<file path="config.mk">
export PLATFORM = ihp-sg13g2
export DESIGN_NAME = obs_scheduler
export DESIGN_NICKNAME = d
export VERILOG_FILES = /design/src/rtl/obs_pkg.sv /design/src/rtl/obs_scheduler_lfsr10.sv /design/src/rtl/obs_scheduler.sv
export SDC_FILE = /design/constraint.sdc
export NUM_CORES = 1
export LEC_CHECK = 0
export ABC_AREA = 1
export ABC_CLOCK_PERIOD_IN_PS = 2100
export BUFFER_PORTS_ARGS = -buffer_cell sg13g2_buf_2
export CORE_AREA = 20 20 226 229
export DETAILED_ROUTE_END_ITERATION = 8
export DIE_AREA = 0 0 246 249
export PLACE_DENSITY = 0.52
export SYNTH_ARGS = -nofsm -noshare
export SYNTH_HDL_FRONTEND = slang
export SYNTH_HIERARCHICAL = 1
export SYNTH_SLANG_ARGS = --single-unit
export TNS_END_PERCENT = 20
</file>
<file path="constraint.sdc">
create_clock -name clk -period 2.1 [get_ports clk]
set_clock_uncertainty 0.1 [all_clocks]
set_input_delay 0.21 -clock clk [delete_from_list [all_inputs] [get_ports clk]]
set_output_delay 0.21 -clock clk [all_outputs]
set_load 0.01 [all_outputs]
</file>
<file path="src/rtl/obs_pkg.sv">
// Shared constants and game-state encoding for the obstacle game.
// Used by the scheduler, the obstacle instances and the top level.
package obs_pkg;

  localparam int MAX_X        = 640;
  localparam int MAX_Y        = 480;
  localparam int FRAME_TICK_Y = 481;

  typedef enum logic [1:0] {
    ST_IDLE = 2'd0,
    ST_PLAY = 2'd1,
    ST_OVER = 2'd2
  } game_state_e;

  // Fold an LFSR sample into a left edge that keeps the whole obstacle on screen.
  function automatic logic [10:0] spawn_x1(input logic [9:0] l, input int obs_w);
    logic [10:0] lw;
    lw = {1'b0, l};
    if (lw < 11'(MAX_X - obs_w)) begin
      return lw;
    end else begin
      return lw - 11'd512;
    end
  endfunction

endpackage

</file>
<file path="src/rtl/obs_scheduler_lfsr10.sv">
// 10-bit Fibonacci LFSR, polynomial x^10 + x^7 + 1, free-running every clock.
module lfsr10 (
  input  logic       clk,
  input  logic       reset,
  output logic [9:0] q
);

  logic [9:0] q_r;

  // Shift register with feedback from taps 10 and 7.
  always_ff @(posedge clk) begin
    if (!reset) begin
      q_r <= 10'h001;
    end else begin
      q_r <= {q_r[8:0], q_r[9] ^ q_r[6]};
    end
  end

  assign q = q_r;

endmodule

</file>
<file path="src/rtl/obs_scheduler.sv">
// Obstacle spawn scheduler: game FSM, slot allocation, and score/lives tracking
// driven by per-slot hit/escape reports from the obstacle instances.
module obs_scheduler
  import obs_pkg::*;
#(
  parameter int NSLOT        = 4,
  parameter int SPAWN_FRAMES = 60,
  parameter int OBS_W        = 40,
  parameter int LIVES        = 3
) (
  input  logic                   clk,
  input  logic                   reset,
  input  logic                   start,
  input  logic [10:0]            pix_x,
  input  logic [10:0]            pix_y,
  input  logic [NSLOT-1:0]       obs_state,
  input  logic [NSLOT-1:0]       crossed,
  output logic [NSLOT-1:0]       slot_rst,
  output logic [NSLOT-1:0]       slot_active,
  output logic [11*NSLOT-1:0]    slot_x1,
  output logic [11*NSLOT-1:0]    slot_x2,
  output logic [7:0]             score,
  output logic [1:0]             lives,
  output logic                   game_over
);

  localparam int CW = $clog2(SPAWN_FRAMES + 1);

  game_state_e      state_r, state_nx_s;
  logic             game_over_r;
  logic [9:0]       lfsr_s;
  logic             frame_tick_s, play_s, enter_play_s, spawn_s;
  logic [CW-1:0]    cnt_r, cnt_inc_s;
  logic [NSLOT-1:0] active_r, free_s, spawn_sel_s, hit_s, esc_s;
  logic [7:0]       score_r, hit_cnt_s, esc_cnt_s;
  logic [8:0]       score_sum_s;
  logic [7:0]       score_nx_s;
  logic [1:0]       lives_r, lives_nx_s;
  logic [10:0]      x1_s, x2_s;

  lfsr10 u_lfsr (
    .clk   (clk),
    .reset (reset),
    .q     (lfsr_s)
  );

  assign frame_tick_s = (pix_y == 11'(FRAME_TICK_Y)) && (pix_x == 11'd0);
  assign play_s       = (state_r == ST_PLAY);
  assign free_s       = ~active_r;
  // Isolate the lowest clear bit of active_r: that is the lowest FREE slot.
  assign spawn_sel_s  = free_s & (active_r + {{(NSLOT-1){1'b0}}, 1'b1});
  assign cnt_inc_s    = (cnt_r == CW'(SPAWN_FRAMES)) ? cnt_r : cnt_r + CW'(1);
  assign spawn_s      = play_s && (state_nx_s == ST_PLAY) && frame_tick_s &&
                        (cnt_inc_s == CW'(SPAWN_FRAMES)) && (|free_s);
  assign x1_s         = spawn_x1(lfsr_s, OBS_W);
  assign x2_s         = x1_s + 11'(OBS_W - 1);

  // Count hits and escapes across all slots this cycle.
  always_comb begin
    hit_cnt_s = 8'd0;
    esc_cnt_s = 8'd0;
    for (int i = 0; i < NSLOT; i++) begin
      hit_cnt_s = hit_cnt_s + {7'd0, hit_s[i]};
      esc_cnt_s = esc_cnt_s + {7'd0, esc_s[i]};
    end
    score_sum_s = {1'b0, score_r} + {1'b0, hit_cnt_s};
    score_nx_s  = score_sum_s[8] ? 8'hFF : score_sum_s[7:0];
    if ({6'd0, lives_r} > esc_cnt_s) begin
      lives_nx_s = lives_r - esc_cnt_s[1:0];
    end else begin
      lives_nx_s = 2'd0;
    end
  end

  // Game FSM next-state logic.
  always_comb begin
    state_nx_s = state_r;
    case (state_r)
      ST_IDLE: state_nx_s = start ? ST_PLAY : ST_IDLE;
      ST_PLAY: state_nx_s = (lives_nx_s == 2'd0) ? ST_OVER : ST_PLAY;
      ST_OVER: state_nx_s = start ? ST_PLAY : ST_OVER;
      default: state_nx_s = ST_IDLE;
    endcase
  end

  assign enter_play_s = (state_r != ST_PLAY) && (state_nx_s == ST_PLAY);

  // Game FSM state register and registered game_over flag.
  always_ff @(posedge clk) begin
    if (!reset) begin
      state_r     <= ST_IDLE;
      game_over_r <= 1'b0;
    end else begin
      state_r     <= state_nx_s;
      game_over_r <= (state_nx_s == ST_OVER);
    end
  end

  // Slot occupancy, spawn counter, score and lives.
  always_ff @(posedge clk) begin
    if (!reset) begin
      active_r <= '0;
      cnt_r    <= '0;
      score_r  <= 8'd0;
      lives_r  <= 2'(LIVES);
    end else if (enter_play_s) begin
      active_r <= '0;
      cnt_r    <= '0;
      score_r  <= 8'd0;
      lives_r  <= 2'(LIVES);
    end else if (play_s) begin
      score_r <= score_nx_s;
      lives_r <= lives_nx_s;
      if (state_nx_s == ST_OVER) begin
        active_r <= '0;
      end else begin
        active_r <= (active_r & ~(hit_s | esc_s)) | (spawn_s ? spawn_sel_s : '0);
      end
      if (frame_tick_s) begin
        cnt_r <= spawn_s ? '0 : cnt_inc_s;
      end else begin
        cnt_r <= cnt_r;
      end
    end else begin
      active_r <= '0;
    end
  end

  for (genvar g = 0; g < NSLOT; g++) begin : g_slot
    logic [10:0] x1_r, x2_r;

    // A hit takes precedence over a crossing in the same cycle.
    assign hit_s[g] = play_s & active_r[g] & ~obs_state[g];
    assign esc_s[g] = play_s & active_r[g] & obs_state[g] & crossed[g];

    // Latch the obstacle edges on the spawning edge only.
    always_ff @(posedge clk) begin
      if (!reset) begin
        x1_r <= 11'd0;
        x2_r <= 11'd0;
      end else if (spawn_s && spawn_sel_s[g]) begin
        x1_r <= x1_s;
        x2_r <= x2_s;
      end else begin
        x1_r <= x1_r;
        x2_r <= x2_r;
      end
    end

    assign slot_x1[11*g +: 11] = x1_r;
    assign slot_x2[11*g +: 11] = x2_r;
  end

  assign slot_active = active_r;
  assign slot_rst    = ~active_r;
  assign score       = score_r;
  assign lives       = lives_r;
  assign game_over   = game_over_r;

endmodule
</file>
# Word level (Yosys, flattened, before mapping)
# Cells that the tools add are included.
[totals]
regBits = 121
latchBits = 0
ramBits = 0
mem_bits_ro = 0
input_bits = 33
out_inout_bits = 107
word_cells = 93
n_memories = 0
[classes]
n_addsub = 12
multipliers = 0
n_div = 0
magnitude_cmp = 2
n_eq_ne = 8
shift = 0
muxes = 10
n_bitwise = 29
n_reduce_logical = 17
[op_table]
columns = ["cell", "n"]
rows = [
  ["1-bit AND", 16],
  ["6-bit equality test (second input constant)", 2],
  ["6-bit 2-to-1 mux", 2],
  ["11-bit by 6-bit adder with 11-bit output (second input constant)", 1],
  ["11-bit by 9-bit equality test with 1-bit output (second input constant)", 1],
  ["11-bit zero test", 1],
  ["11-bit 2-to-1 mux", 1],
  ["10-bit by 10-bit subtractor with 11-bit output (second input constant)", 1],
  ["1-bit logical AND", 10],
  ["10-bit less-than comparator (second input constant)", 1],
  ["8-bit by 4-bit adder with 9-bit output", 1],
  ["3-bit by 1-bit adder with 4-bit output", 2],
  ["4-bit AND", 2],
  ["8-bit 2-to-1 mux", 1],
  ["4-bit NOT", 2],
  ["4-bit OR", 2],
  ["4-bit OR reduction", 2],
  ["2-bit by 1-bit adder with 3-bit output", 2],
  ["6-bit by 1-bit adder with 6-bit output (second input constant)", 1],
  ["2-bit 2-to-1 mux", 3],
  ["1-bit NOT", 6],
  ["2-bit one-hot mux with 3 select lines", 1],
  ["1-bit by 1-bit adder with 2-bit output", 2],
  ["4-bit by 1-bit adder with 4-bit output (second input constant)", 1],
  ["other kinds (11)", 14],
]

# Longest topological paths before layout
# Gate-level depths: netlist (run 1).
[depth]
depth_word = 19
depth_mapped = 20
mapped_depth_nobuf = 18

# Modules after synthesis
# The synthesis (run 1) kept the hierarchy.
[modules_own_cells]
columns = ["module", "n_inst", "cells_per_inst", "area_each_um2"]
rows = [
  ["obs_scheduler", 1, 668, 9825.0],
  ["lfsr10", 1, 35, 680.4],
]

# Worst setup path after synthesis (run 1)
# OpenSTA, ideal clock, no wires.
[synth_path]
path_kind = "reg2reg"
from = "register state_r[0]"
to = "register g_slot[1].x2_r[5]"
arrival_time_ns = 1.661
required_ns = 1.881
setup_slack_ns = 0.221
path_stages_with_launch = 19
path_buffers = 2
cell_sequence = "dfrbpq_1 > inv_4 > nor2_2 > nand3b_1 > nand2_2 > nand2_1 > nand2_1 > nand3_1 > nand2_1 > nand2_2 > nand2_2 > nand3_1 > nor3_2 > buf_8 > nand2_2 > buf_4 > nand2_2 > nand2_2 > nor2_2"
[synth_via]
elab_chain_cells = 18
[synth_lines]
columns = ["item", "line", "text"]
rows = [
  ["start: declaration", "obs_scheduler.sv:29", "game_state_e state_r, state_nx_s;"],
  ["start signal: assignment", "obs_scheduler.sv:94", "state_r <= state_nx_s;"],
  ["2-bit by 1-bit equality test with 1-bit output", "obs_scheduler.sv:48, obs_scheduler.sv:78", ""],
  ["1-bit AND (3 in a row)", "obs_scheduler.sv:134", "assign esc_s[g] = play_s & active_r[g] & obs_state[g] & crossed[g];"],
  ["1-bit by 1-bit adder with 2-bit output", "obs_scheduler.sv:64", "esc_cnt_s = esc_cnt_s + {7'd0, esc_s[i]};"],
  ["2-bit by 1-bit adder with 3-bit output", "obs_scheduler.sv:64", ""],
  ["3-bit by 1-bit adder with 4-bit output", "obs_scheduler.sv:64", ""],
  ["2-bit by 4-bit > comparator with 1-bit output or 2-bit subtractor (tied branches)", "obs_scheduler.sv:68, obs_scheduler.sv:69", ""],
  ["2-bit 2-to-1 mux", "obs_scheduler.sv:68", "if ({6'd0, lives_r} > esc_cnt_s) begin"],
  ["2-bit zero test", "obs_scheduler.sv:80", "ST_PLAY: state_nx_s = (lives_nx_s == 2'd0) ? ST_OVER : ST_PLAY;"],
  ["2-bit 2-to-1 mux", "obs_scheduler.sv:80", ""],
  ["2-bit one-hot mux with 3 select lines", "obs_scheduler.sv:78", "case (state_r)"],
  ["2-bit by 1-bit equality test with 1-bit output", "obs_scheduler.sv:53", "assign spawn_s = play_s && (state_nx_s == ST_PLAY) && frame_tick_s &&"],
  ["1-bit logical AND (*) (3 in a row)", "obs_scheduler.sv:53", ""],
  ["1-bit logical AND (*)", "obs_scheduler.sv:54", "(cnt_inc_s == CW'(SPAWN_FRAMES)) && (|free_s);"],
  ["1-bit logical AND (*)", "obs_scheduler.sv:141", "end else if (spawn_s && spawn_sel_s[g]) begin"],
  ["end signal: assignment", "obs_scheduler.sv:143", "x2_r <= x2_s;"],
  ["end signal: assignment", "obs_scheduler.sv:146", "x2_r <= x2_r;"],
  ["end: declaration", "obs_scheduler.sv:130", "logic [10:0] x1_r, x2_r;"],
]
# Mark *: on every way between the ends. The rest lies on a longest branch, timed or not.
# A chain may end at the register's enable or synchronous reset.

# Final worst setup path (run 1)
[layout_path]
from = "register state_r[0]"
to = "register cnt_r[5]"
[layout_via]
elab_chain_cells = 18
[layout_lines]
columns = ["item", "line", "text"]
rows = [
  ["2-bit by 1-bit equality test with 1-bit output", "obs_scheduler.sv:48, obs_scheduler.sv:78", ""],
  ["1-bit AND (3 in a row)", "obs_scheduler.sv:134", ""],
  ["1-bit by 1-bit adder with 2-bit output", "obs_scheduler.sv:64", ""],
  ["2-bit by 1-bit adder with 3-bit output", "obs_scheduler.sv:64", ""],
  ["3-bit by 1-bit adder with 4-bit output", "obs_scheduler.sv:64", ""],
  ["2-bit by 4-bit > comparator with 1-bit output or 2-bit subtractor (tied branches)", "obs_scheduler.sv:68, obs_scheduler.sv:69", ""],
  ["2-bit 2-to-1 mux", "obs_scheduler.sv:68", ""],
  ["2-bit zero test", "obs_scheduler.sv:80", ""],
  ["2-bit 2-to-1 mux", "obs_scheduler.sv:80", ""],
  ["2-bit one-hot mux with 3 select lines", "obs_scheduler.sv:78", ""],
  ["2-bit by 1-bit equality test with 1-bit output", "obs_scheduler.sv:53, obs_scheduler.sv:86", ""],
  ["1-bit logical AND (3 in a row)", "obs_scheduler.sv:53", ""],
  ["1-bit logical AND", "obs_scheduler.sv:54", ""],
  ["6-bit 2-to-1 mux", "obs_scheduler.sv:120", "cnt_r <= spawn_s ? '0 : cnt_inc_s;"],
  ["end signal: assignment", "obs_scheduler.sv:120", ""],
  ["end signal: assignment", "obs_scheduler.sv:122", "cnt_r <= cnt_r;"],
  ["end: declaration", "obs_scheduler.sv:33", "logic [CW-1:0] cnt_r, cnt_inc_s;"],
]
# Parallel ways exist; a longest one is shown, timed or not.

==> results of run 1 <==
[kinds of logic after synthesis]
| family | after synthesis | share of synthesized area [%] |
|---|---|---|
| buffers and inverters | 116 | 8.584 |
| AO/OA/AOI/OAI | 77 | 6.684 |
| flip-flops | 112 | 52.23 |
| XOR/XNOR | 17 | 2.349 |
| AND/OR/NAND/NOR | 378 | 29.95 |
| other | 3 | 0.2073 |
[worst reg2reg max path, stage by stage (launching register included)]
cell and delay, ps:
dfrbpq_2 210, inv_4 30, nor2_2 90, nand3b_1 140
nand2_2 70, nand3_1 120, nand3_1 120, nand3_1 150
nand2_2 50, nand3_1 160, buf_2 130, buf_1 60
buf_1 60, buf_1 70, buf_1 70, buf_1 90
o21ai_1 90, a21oi_1 80
[power groups by stage]
stage | clock (uW) | combinational, uW | sequential (uW)
6_report | 1760 | 153 | 2890
5_1_grt | 1880 | 173 | 2890
4_1_cts | 1810 | 140 | 2890
3_5_place_dp | 0 | 138 | 2920
3_3_place_gp | 0 | 137 | 2920
2_1_floorplan | 0 | 83.2 | 2920
[per-stage QoR]
| stage | util, % | worst slack, ps | cell area (um2) | TNS [ps] | total power (uW) |
|---|---|---|---|---|---|
| finish | 33.86 | 89.98 | 14200 | 0 | 4810 |
| global route | 33.86 | -82.07 | 14200 | -2187 | 4946 |
| CTS | 32.07 | 17.01 | 13450 | 0 | 4840 |
| detailed placement | 30.24 | 10.95 | 12680 | 0 | 3060 |
| global placement | 30.24 | 11.55 | 12680 | 0 | 3059 |
| floorplan | - | 220.6 | 11350 | 0 | 3004 |
[flip-flops by register name (all words and copies together) (netlist names)]
name,cells
g_slot.x1_r,40
g_slot.x2_r,40
u_lfsr/q,10
score,8
cnt_r,6
slot_active,4
lives,2
state_r,2
[cell type report]
cell class	count	area, um2
clock buffers	17	749.3
tie cells	120	870.9
repair buffers	233	2390
inverters	74	422.8
fillers	2835	27730
flip-flops and latches	112	5490
multi-input cells	472	4277
[final timing paths]
kind                                   startpoint           endpoint  slack, ps  cells after the start
worst max-delay path                   state_r[0]           cnt_r[5]         90                     17
worst max register to register         state_r[0]           cnt_r[5]         90                     17
worst min register to register  g_slot[3].x2_r[5]  g_slot[3].x2_r[5]        190                      2
worst min-delay path                        reset     slot_active[2]         80                      3
[layout by cell type (no fill, tap or decap), drive strengths merged]
cell	Yosys	layout
dlygate4sd3	0	1
nor4	3	3
inv	74	74
xor2	2	2
nand3	73	73
a21o	1	1
o21ai	9	9
tiehi	2	112
nor2b	12	12
buf	42	249
and2	2	2
nand4	10	10
nand3b	4	4
nor2	108	108
nand2b	2	2
nor3	11	11
nand2	151	151
or4	2	2
a21oi	67	67
tielo	1	8
xnor2	15	15
dfrbpq	112	112
[metal layers]
| layer | vias to the layer above | global-route usage, % | wire, um |
|---|---|---|---|
| Metal1 | 2855 | - | - |
| Metal2 | 2228 | 13.43 | 13880 |
| Metal4 | 0 | 0.03596 | 432 |
| Metal3 | 75 | 9.795 | 12460 |
| Metal5 | - | 0 | 0 |
[repair_timing]
item | in CTS | in global routing
gates cloned | 0 | 0
hold buffers | 1 | 0
pin swaps | 0 | 32
gates resized for setup | 1 | 86
setup buffers | 0 | 30
hold endpoints to repair | 1 | 0
endpoints found under the setup margin | 5 | 86
==> impl_metrics.json, run 1 <==
{
  "timing.hold.ws_ps": 79.83,
  "grt_pass1_vias": 5279,
  "synth-main-ff-cell": "dfrbpq_1",
  "drv_slew": 0,
  "io_buffers": 131,
  "insertion_delay_ps": 300,
  "syn-cell-area_mm2": 0.01051,
  "dp_hpwl_um": 21450,
  "ir_worst_vdd_mv": 7.486,
  "initial_core_util_pct": 25.05,
  "drv_fanout": 1,
  "hold_viol_final": 0,
  "ctsLongestPathBuffers": 2,
  "yosys-top-cells-area": "dfrbpq_1, nand2_1, nand3_1",
  "synth-seq-cells": 112,
  "grt_usage_pct": 5.724,
  "antenna_cells": 0,
  "wl_per_cell_um": 26.04,
  "yosysWarnings": 4,
  "htreeDepth": 4,
  "required_ps": 2180,
  "gp_congestion": 0.5865,
  "cts-root-buf": "buf_8",
  "worst_path_largest_cell_delay_ps": 210,
  "grt_max_degree": 17,
  "switchingPower_uw": 727.7,
  "drive_above_1_share_pct": 25.97,
  "crit_top_cell": "buf_1",
  "seq_area_frac_synth_pct": 52.23,
  "p_comb_share_pct": 3.2,
  "ys_types": 32,
  "path_cells": "inv_4, nor2_2, nand3b_1, nand2_2, nand3_1, nand3_1, nand3_1, nand2_2, nand3_1, buf_2, buf_1, buf_1, buf_1, buf_1, buf_1, o21ai_1, a21oi_1",
  "cts_buffers": 17,
  "grt_pass1_wl_um": 38480,
  "num_io_pins": 140,
  "drt_iter0_markers": 193,
  "drc": 0,
  "synth_top_area_share_pct": 52.23,
  "cts_tree": "done",
  "fin_crit_ps": 2010,
  "violations": "fanout limit",
  "max-slew-margin-rel_pct": 86.52,
  "die_w_um": 246,
  "synth_cells": 703,
  "critPathMaxFanout": 4,
  "fmax_mhz": 497.5,
  "startpoint_type": "flop",
  "synth_most_common_cell": "nand2_1",
  "cap_violations": 0,
  "worstSetupEndpointType": "flop",
  "intPower_uw": 4080,
  "path_delay_family": "simple AND/OR/NAND/NOR gates",
  "dp_cells": 980,
  "area_growth_syn_to_layout_pct": 35.16,
  "vias": 5158,
  "power_density_mw_per_mm2": 338.7,
  "status": "finished with violations",
  "layoutNonFillerInstCount": 1028,
  "rsz0062_at_grt": "true",
  "viasPerCell": 5.018,
  "hp-class": "in2reg",
  "crit_buf_inv": 7,
  "grt_overflow": 0,
  "layout.nets": 1063,
  "rows": 54,
  "syn_area_per_cell_um2": 14.94,
  "drtPass1Iterations": 4,
  "cts.clk_slew.worst_paths_ps": 30,
  "die_height_um": 249,
  "clkPwrFrac_pct": 36.6,
  "power.share.sequential_pct": 60.2,
  "antenna_left": 0,
  "dieArea_mm2": 0.06125,
  "switching_share_pct": 15.13,
  "design.core.area_mm2": 0.04193,
  "tightest_slew_ps": 337.9,
  "path_class": "reg2reg",
  "cp_data_arrival_time_ps": 2090,
  "final.period_utilization_pct": 95.72,
  "synth_top_area_cell": "dfrbpq_1",
  "setup_violations": 0,
  "synth_common_cells": "nand2_1, dfrbpq_1, nor2_1",
  "p_leak_uw": 1.788,
  "wirelength_um": 26770,
  "tap_cells": 0,
  "cts_sinks": 112,
  "slowest_stage": "dfrbpq_2",
  "antenna_found_initial": 0
}
No activity file was read; power rests on OpenSTA's default activity.
==> inputs of run 2 (changes only) <==
--- a/config.mk
+++ b/config.mk
@@ -6,12 +6,13 @@
 export NUM_CORES = 1
 export LEC_CHECK = 0
 export ABC_AREA = 1
-export ABC_CLOCK_PERIOD_IN_PS = 2100
+export ABC_CLOCK_PERIOD_IN_PS = 1850
 export BUFFER_PORTS_ARGS = -buffer_cell sg13g2_buf_2
 export CORE_AREA = 20 20 226 229
 export DETAILED_ROUTE_END_ITERATION = 8
 export DIE_AREA = 0 0 246 249
 export PLACE_DENSITY = 0.52
+export REMOVE_ABC_BUFFERS = 1
 export SYNTH_ARGS = -nofsm -noshare
 export SYNTH_HDL_FRONTEND = slang
 export SYNTH_HIERARCHICAL = 1
==> constraint.sdc (replaced) <==
create_clock -name clk -period 1.85 [get_ports clk]
set_clock_uncertainty 0.1 [all_clocks]
set_input_delay 0.185 -clock clk [delete_from_list [all_inputs] [get_ports clk]]
set_output_delay 0.185 -clock clk [all_outputs]
set_load 0.01 [all_outputs]
==> impl_metrics.json, run 2 (synthesis gave the netlist of run 1 again) <==
{
  "status": "finished with violations",
  "violations": "fanout limit, setup timing",
  "drc": 0,
  "cts.clk_slew.worst_paths_ps": 30,
  "drt-metal2-wl_um": 15280,
  "drt_iter0_markers": 251,
  "p_leak_uw": 1.763,
  "path_class": "reg2reg",
  "hold_buffers": 0,
  "area_growth_syn_to_layout_pct": 41.19,
  "htreeDepth": 4,
  "fin_crit_ps": 2058,
  "cts-root-buf": "buf_8",
  "critPathMaxFanout": 5,
  "worst_path_largest_cell_delay_ps": 210,
  "fmax_mhz": 485.9,
  "grt_overflow": 0,
  "metal2_usage_pct": 15.59,
  "dieArea_mm2": 0.06125,
  "antenna_cells": 0,
  "cp_data_arrival_time_ps": 2130,
  "use_metal3_pct": 9.171,
  "cts_sinks": 112,
  "dr_wl_metal3_um": 11540,
  "setup_tns_ps": -13700,
  "ctsLongestPathBuffers": 2,
  "drv_fanout": 1,
  "fill_cells": 2799,
  "final_common_cell": "buf_2",
  "design.core.area_mm2": 0.04193,
  "rows": 54,
  "cap_violations": 0,
  "reg2reg_depth": 20,
  "insertion_delay_ps": 310,
  "r2r-start": "state_r[1]",
  "grt_usage_pct": 6.035,
  "final.period_utilization_pct": 111.2,
  "required_ps": 1920,
  "max-slew-margin-rel_pct": 87.29,
  "setup_violations": 89,
  "ir_worst_vdd_mv": 8.028,
  "layout_setup_ws_ps": -207.9,
  "cts_tree": "done",
  "gp_congestion": 0.5370,
  "holdCritStartpoint": "start",
  "layout.nets": 1121,
  "power_density_mw_per_mm2": 366.5,
  "die_w_um": 246,
  "min_delay_path_depth": 3,
  "use_metal4_pct": 0.1151,
  "tap_cells": 0,
  "ff2ff_setup_slack_ps": -210,
  "viasPerCell": 4.927,
  "num_io_pins": 140,
  "io_buffers": 131,
  "vias": 5351,
  "path_cells": "inv_2, nand2_2, buf_2, nor3_2, nand3_1, nand3_1, nand3_1, buf_1, buf_2, buf_2, buf_2, buf_1, buf_1, buf_1, buf_1, buf_1, buf_1, buf_1, buf_1, o21ai_1",
  "worstSetupEndpointType": "flop",
  "dp_hpwl_um": 21720,
  "rsz0062_at_grt": "true",
  "hold_viol_final": 0,
  "wirelength_um": 27390,
  "grt_max_degree": 17,
  "most-common-layout-cells": "buf_2, buf_1, tiehi",
  "grt_pass1_vias": 5595,
  "antenna_left": 0,
  "grt_pass1_wl_um": 40940,
  "wl_per_cell_um": 25.22,
  "die_height_um": 249,
  "drive_above_1_share_pct": 27.53,
  "antenna_found_initial": 0,
  "hp-class": "in2reg",
  "final_core_util_pct": 35.37,
  "metal4_length_um": 567,
  "r2r_end": "lives[1]",
  "slowest_stage": "dfrbpq_2",
  "tightest_slew_ps": 318.6,
  "startpoint_type": "flop",
  "holdPathEnd": "state_r[0]",
  "initial_core_util_pct": 25.05,
  "drtPass1Iterations": 4,
  "drv_slew": 0,
  "cts_buffers": 17,
  "grt-busiest-layer": "Metal2",
  "crit_top_cell": "buf_1"
}
==> run 2: per-layer routing <==
layer,share of wire (%),up-vias
Metal2,56,2293
Metal5,0,-
Metal4,2.1,0
Metal3,42,91
Metal1,-,2967
==> run 2: power breakdown <==
group | internal (uW) | switching (uW)
registers | 3280 | 4.63
logic | 54.6 | 115
clock network | 1300 | 686
total | 4630 | 805
==> run 2: worst max-delay path: cells and delay by family, from the launching register on <==
family | cells | cell delay [ps]
buf+inv | 14 | 970
simple gates | 5 | 590
flops | 1 | 210
compound gates | 1 | 80
==> run 2: layout make-up <==
cell class | instances | area [um2] | area share, %
Clock buffer | 17 | 749.3 | 5.052
Inverter | 74 | 422.8 | 2.850
Multi-Input combinational cell | 472 | 4382 | 29.54
Sequential cell | 112 | 5492 | 37.03
Tie cell | 120 | 870.9 | 5.872
Timing Repair Buffer | 291 | 2916 | 19.66
==> run 2: metrics by stage <==
stage | total power, uW | worst slack [ps] | hold WS, ps | instance area, um2 | instances
3_3_place_gp | 3472 | -161.1 | 176.7 | 13200 | 1015
5_1_grt | 5602 | -364.1 | 16.71 | 14830 | 1086
2_1_floorplan | 3394 | -1131 | 164.4 | 10880 | 778
4_1_cts | 5482 | -99.48 | 1.873 | 14590 | 1082
3_5_place_dp | 3472 | -163.8 | 179.0 | 13200 | 1015
6_report | 5436 | -207.9 | 37.78 | 14830 | 1086
==> run 2: worst max-delay path by stage <==
stage / startpoint / to / slack, ps / cells after the start
2_1_floorplan: slot_active[0] / g_slot[3].x1_r[0] / -1130 / 13
3_3_place_gp: state_r[1] / g_slot[3].x2_r[7] / -160 / 19
3_5_place_dp: state_r[1] / g_slot[3].x1_r[3] / -160 / 19
4_1_cts: state_r[1] / g_slot[2].x2_r[1] / -100 / 18
5_1_grt: state_r[1] / g_slot[2].x2_r[1] / -360 / 18
6_report: state_r[1] / lives[1] / -210 / 20
==> run 2: what timing repair did <==
item / CTS / global route
gates resized for setup: 54 / 42
pin swaps: 24 / 16
endpoints found under the setup margin: 82 / 96
setup buffers: 50 / 9
==> inputs of run 3 (changes only) <==
--- a/config.mk
+++ b/config.mk
@@ -8,9 +8,9 @@
 export ABC_AREA = 1
 export ABC_CLOCK_PERIOD_IN_PS = 1850
 export BUFFER_PORTS_ARGS = -buffer_cell sg13g2_buf_2
-export CORE_AREA = 20 20 226 229
+export CORE_AREA = 20 20 258 202
 export DETAILED_ROUTE_END_ITERATION = 8
-export DIE_AREA = 0 0 246 249
+export DIE_AREA = 0 0 278 222
 export PLACE_DENSITY = 0.52
 export REMOVE_ABC_BUFFERS = 1
 export SYNTH_ARGS = -nofsm -noshare
==> impl_metrics.json, run 3 (synthesis gave the netlist of run 1 again) <==
{
  "status": "finished with violations",
  "violations": "fanout limit, setup timing",
  "num_io_pins": 140,
  "initial_core_util_pct": 24.89,
  "critPathMaxFanout": 8,
  "die_w_um": 278,
  "fin_crit_ps": 2023,
  "r2r-start": "state_r[1]",
  "p_leak_uw": 1.794,
  "cts_buffers": 17,
  "wl_per_cell_um": 25.54,
  "hp-class": "in2reg",
  "setup_tns_ps": -10500,
  "io_buffers": 131,
  "cts_sinks": 112,
  "grt_overflow": 0,
  "antenna_left": 0,
  "r2r_end": "g_slot[2].x1_r[7]",
  "layout.nets": 1100,
  "cts_tree": "done",
  "total_power_uw": 5467,
  "hold_viol_final": 0,
  "gp_congestion": 0.4987,
  "dp_slack_ps": -225.4,
  "metal4_length_um": 212,
  "max-slew-margin-rel_pct": 90.24,
  "tap_cells": 0,
  "layout_setup_ws_ps": -172.7,
  "slowest_stage": "dfrbpq_2",
  "crit_top_cell": "nand3_1",
  "design.core.area_mm2": 0.04221,
  "path_class": "reg2reg",
  "drtPass1Iterations": 4,
  "die_height_um": 222,
  "viasPerCell": 4.977,
  "cts.clk_slew.worst_paths_ps": 30,
  "final_core_util_pct": 34.26,
  "ctsLongestPathBuffers": 2,
  "grt_pass1_vias": 5701,
  "power_density_mw_per_mm2": 378.1,
  "drt_iter0_markers": 224,
  "drv_fanout": 1,
  "wirelength_um": 27200,
  "antenna_cells": 0,
  "insertion_delay_ps": 300,
  "cp_data_arrival_time_ps": 2100,
  "worst_path_largest_cell_delay_ps": 200,
  "htreeDepth": 4,
  "timing.hold.ws_ps": 114.5,
  "startpoint_type": "flop",
  "drive_above_1_share_pct": 26.20,
  "final_common_cell": "buf_2",
  "holdCritStartpoint": "reset",
  "area_growth_syn_to_layout_pct": 37.65,
  "setup_violations": 86,
  "fmax_mhz": 494.4,
  "rsz0062_at_grt": "true",
  "vias": 5300,
  "grt_max_degree": 17,
  "tightest_slew_ps": 244.7,
  "grt_usage_pct": 5.865,
  "min_delay_path_depth": 3,
  "drc": 0,
  "antenna_found_initial": 0,
  "required_ps": 1930,
  "grt_pass1_wl_um": 40340,
  "drt-metal2-wl_um": 14450,
  "ir_worst_vdd_mv": 14.74,
  "dr_wl_metal3_um": 12540,
  "rows": 47,
  "cap_violations": 0,
  "worstSetupEndpointType": "flop",
  "cts-root-buf": "buf_8",
  "holdPathEnd": "cnt_r[5]",
  "reg2reg_depth": 18,
  "dp_hpwl_um": 21660,
  "dieArea_mm2": 0.06172,
  "most-common-layout-cells": "buf_2, nand2_1, tiehi",
  "ff2ff_setup_slack_ps": -170,
  "drv_slew": 0,
  "final.period_utilization_pct": 109.3,
  "path_cells": "buf_2, nor2_2, nand3b_1, nand2_2, nand3_1, nand3_1, buf_1, nor2_2, a21oi_2, nand3_1, nor3_2, buf_8, nand2_2, buf_8, buf_2, nand2_1, nand2_1, nor2_1"
}
run 3: cell types whose count changed in the layout (fill, tap and decap cells not counted), sizes merged:
cell | before | now
dlygate4sd3 | 0 | 1
buf | 308 | 286
run 3: cell type report:
type | instances | area [um2]
Clock buffer | 17 | 749.3
Sequential cell | 112 | 5490
Multi-Input combinational cell | 472 | 4304
Inverter | 74 | 422.8
Timing Repair Buffer | 270 | 2624
Tie cell | 120 | 870.9
Fill cell | 2837 | 27750
run 3: worst max-delay path: cells and delay by family (launching register included):
family / cells / cell delay [ps]
simple gates: 12 / 1030
flops: 1 / 200
compound gates: 1 / 80
buf+inv: 5 / 500
run 3: what timing repair did:
item | CTS | global route
setup endpoints to repair | 85 | 95
pin swaps | 23 | 11
resized for setup | 52 | 26
gates cloned | 0 | 0
setup buffers | 29 | 8
hold buffers | 1 | 0
endpoints found under the hold margin | 2 | 0
run 3: through the flow:
stage,cells,cell area (um2)
after global routing,1065,14460
after CTS,1060,14330
after detailed placement,1013,13080
final,1065,14460
after global placement,1013,13080
after floorplan,778,10880
run 3: per-layer routing:
metal | track usage (%) | vias up | share of wire, %
Metal1 | - | 2926 | -
Metal2 | 13.77 | 2321 | 53
Metal3 | 10.08 | 53 | 46
Metal4 | 0 | 0 | 0.78
Metal5 | 0 | - | 0
run 3: worst max path at each step:
| stage | start | end | slack (ps) | depth (start not counted) |
|---|---|---|---|---|
| global route | state_r[1] | g_slot[2].x1_r[5] | -330 | 18 |
| finish | state_r[1] | g_slot[2].x1_r[7] | -170 | 18 |
| CTS | state_r[1] | g_slot[2].x1_r[1] | -150 | 20 |
| global placement | state_r[1] | g_slot[3].x2_r[4] | -170 | 16 |
| floorplan | slot_active[0] | g_slot[3].x1_r[0] | -1130 | 13 |
| detailed placement | state_r[1] | g_slot[3].x1_r[4] | -230 | 18 |
run 3: report_power, final:
| group | total [uW] | internal (uW) | switching, uW |
|---|---|---|---|
| registers | 3290 | 3280 | 6.95 |
| clock network | 2010 | 1300 | 716 |
| logic | 168 | 54.7 | 113 |
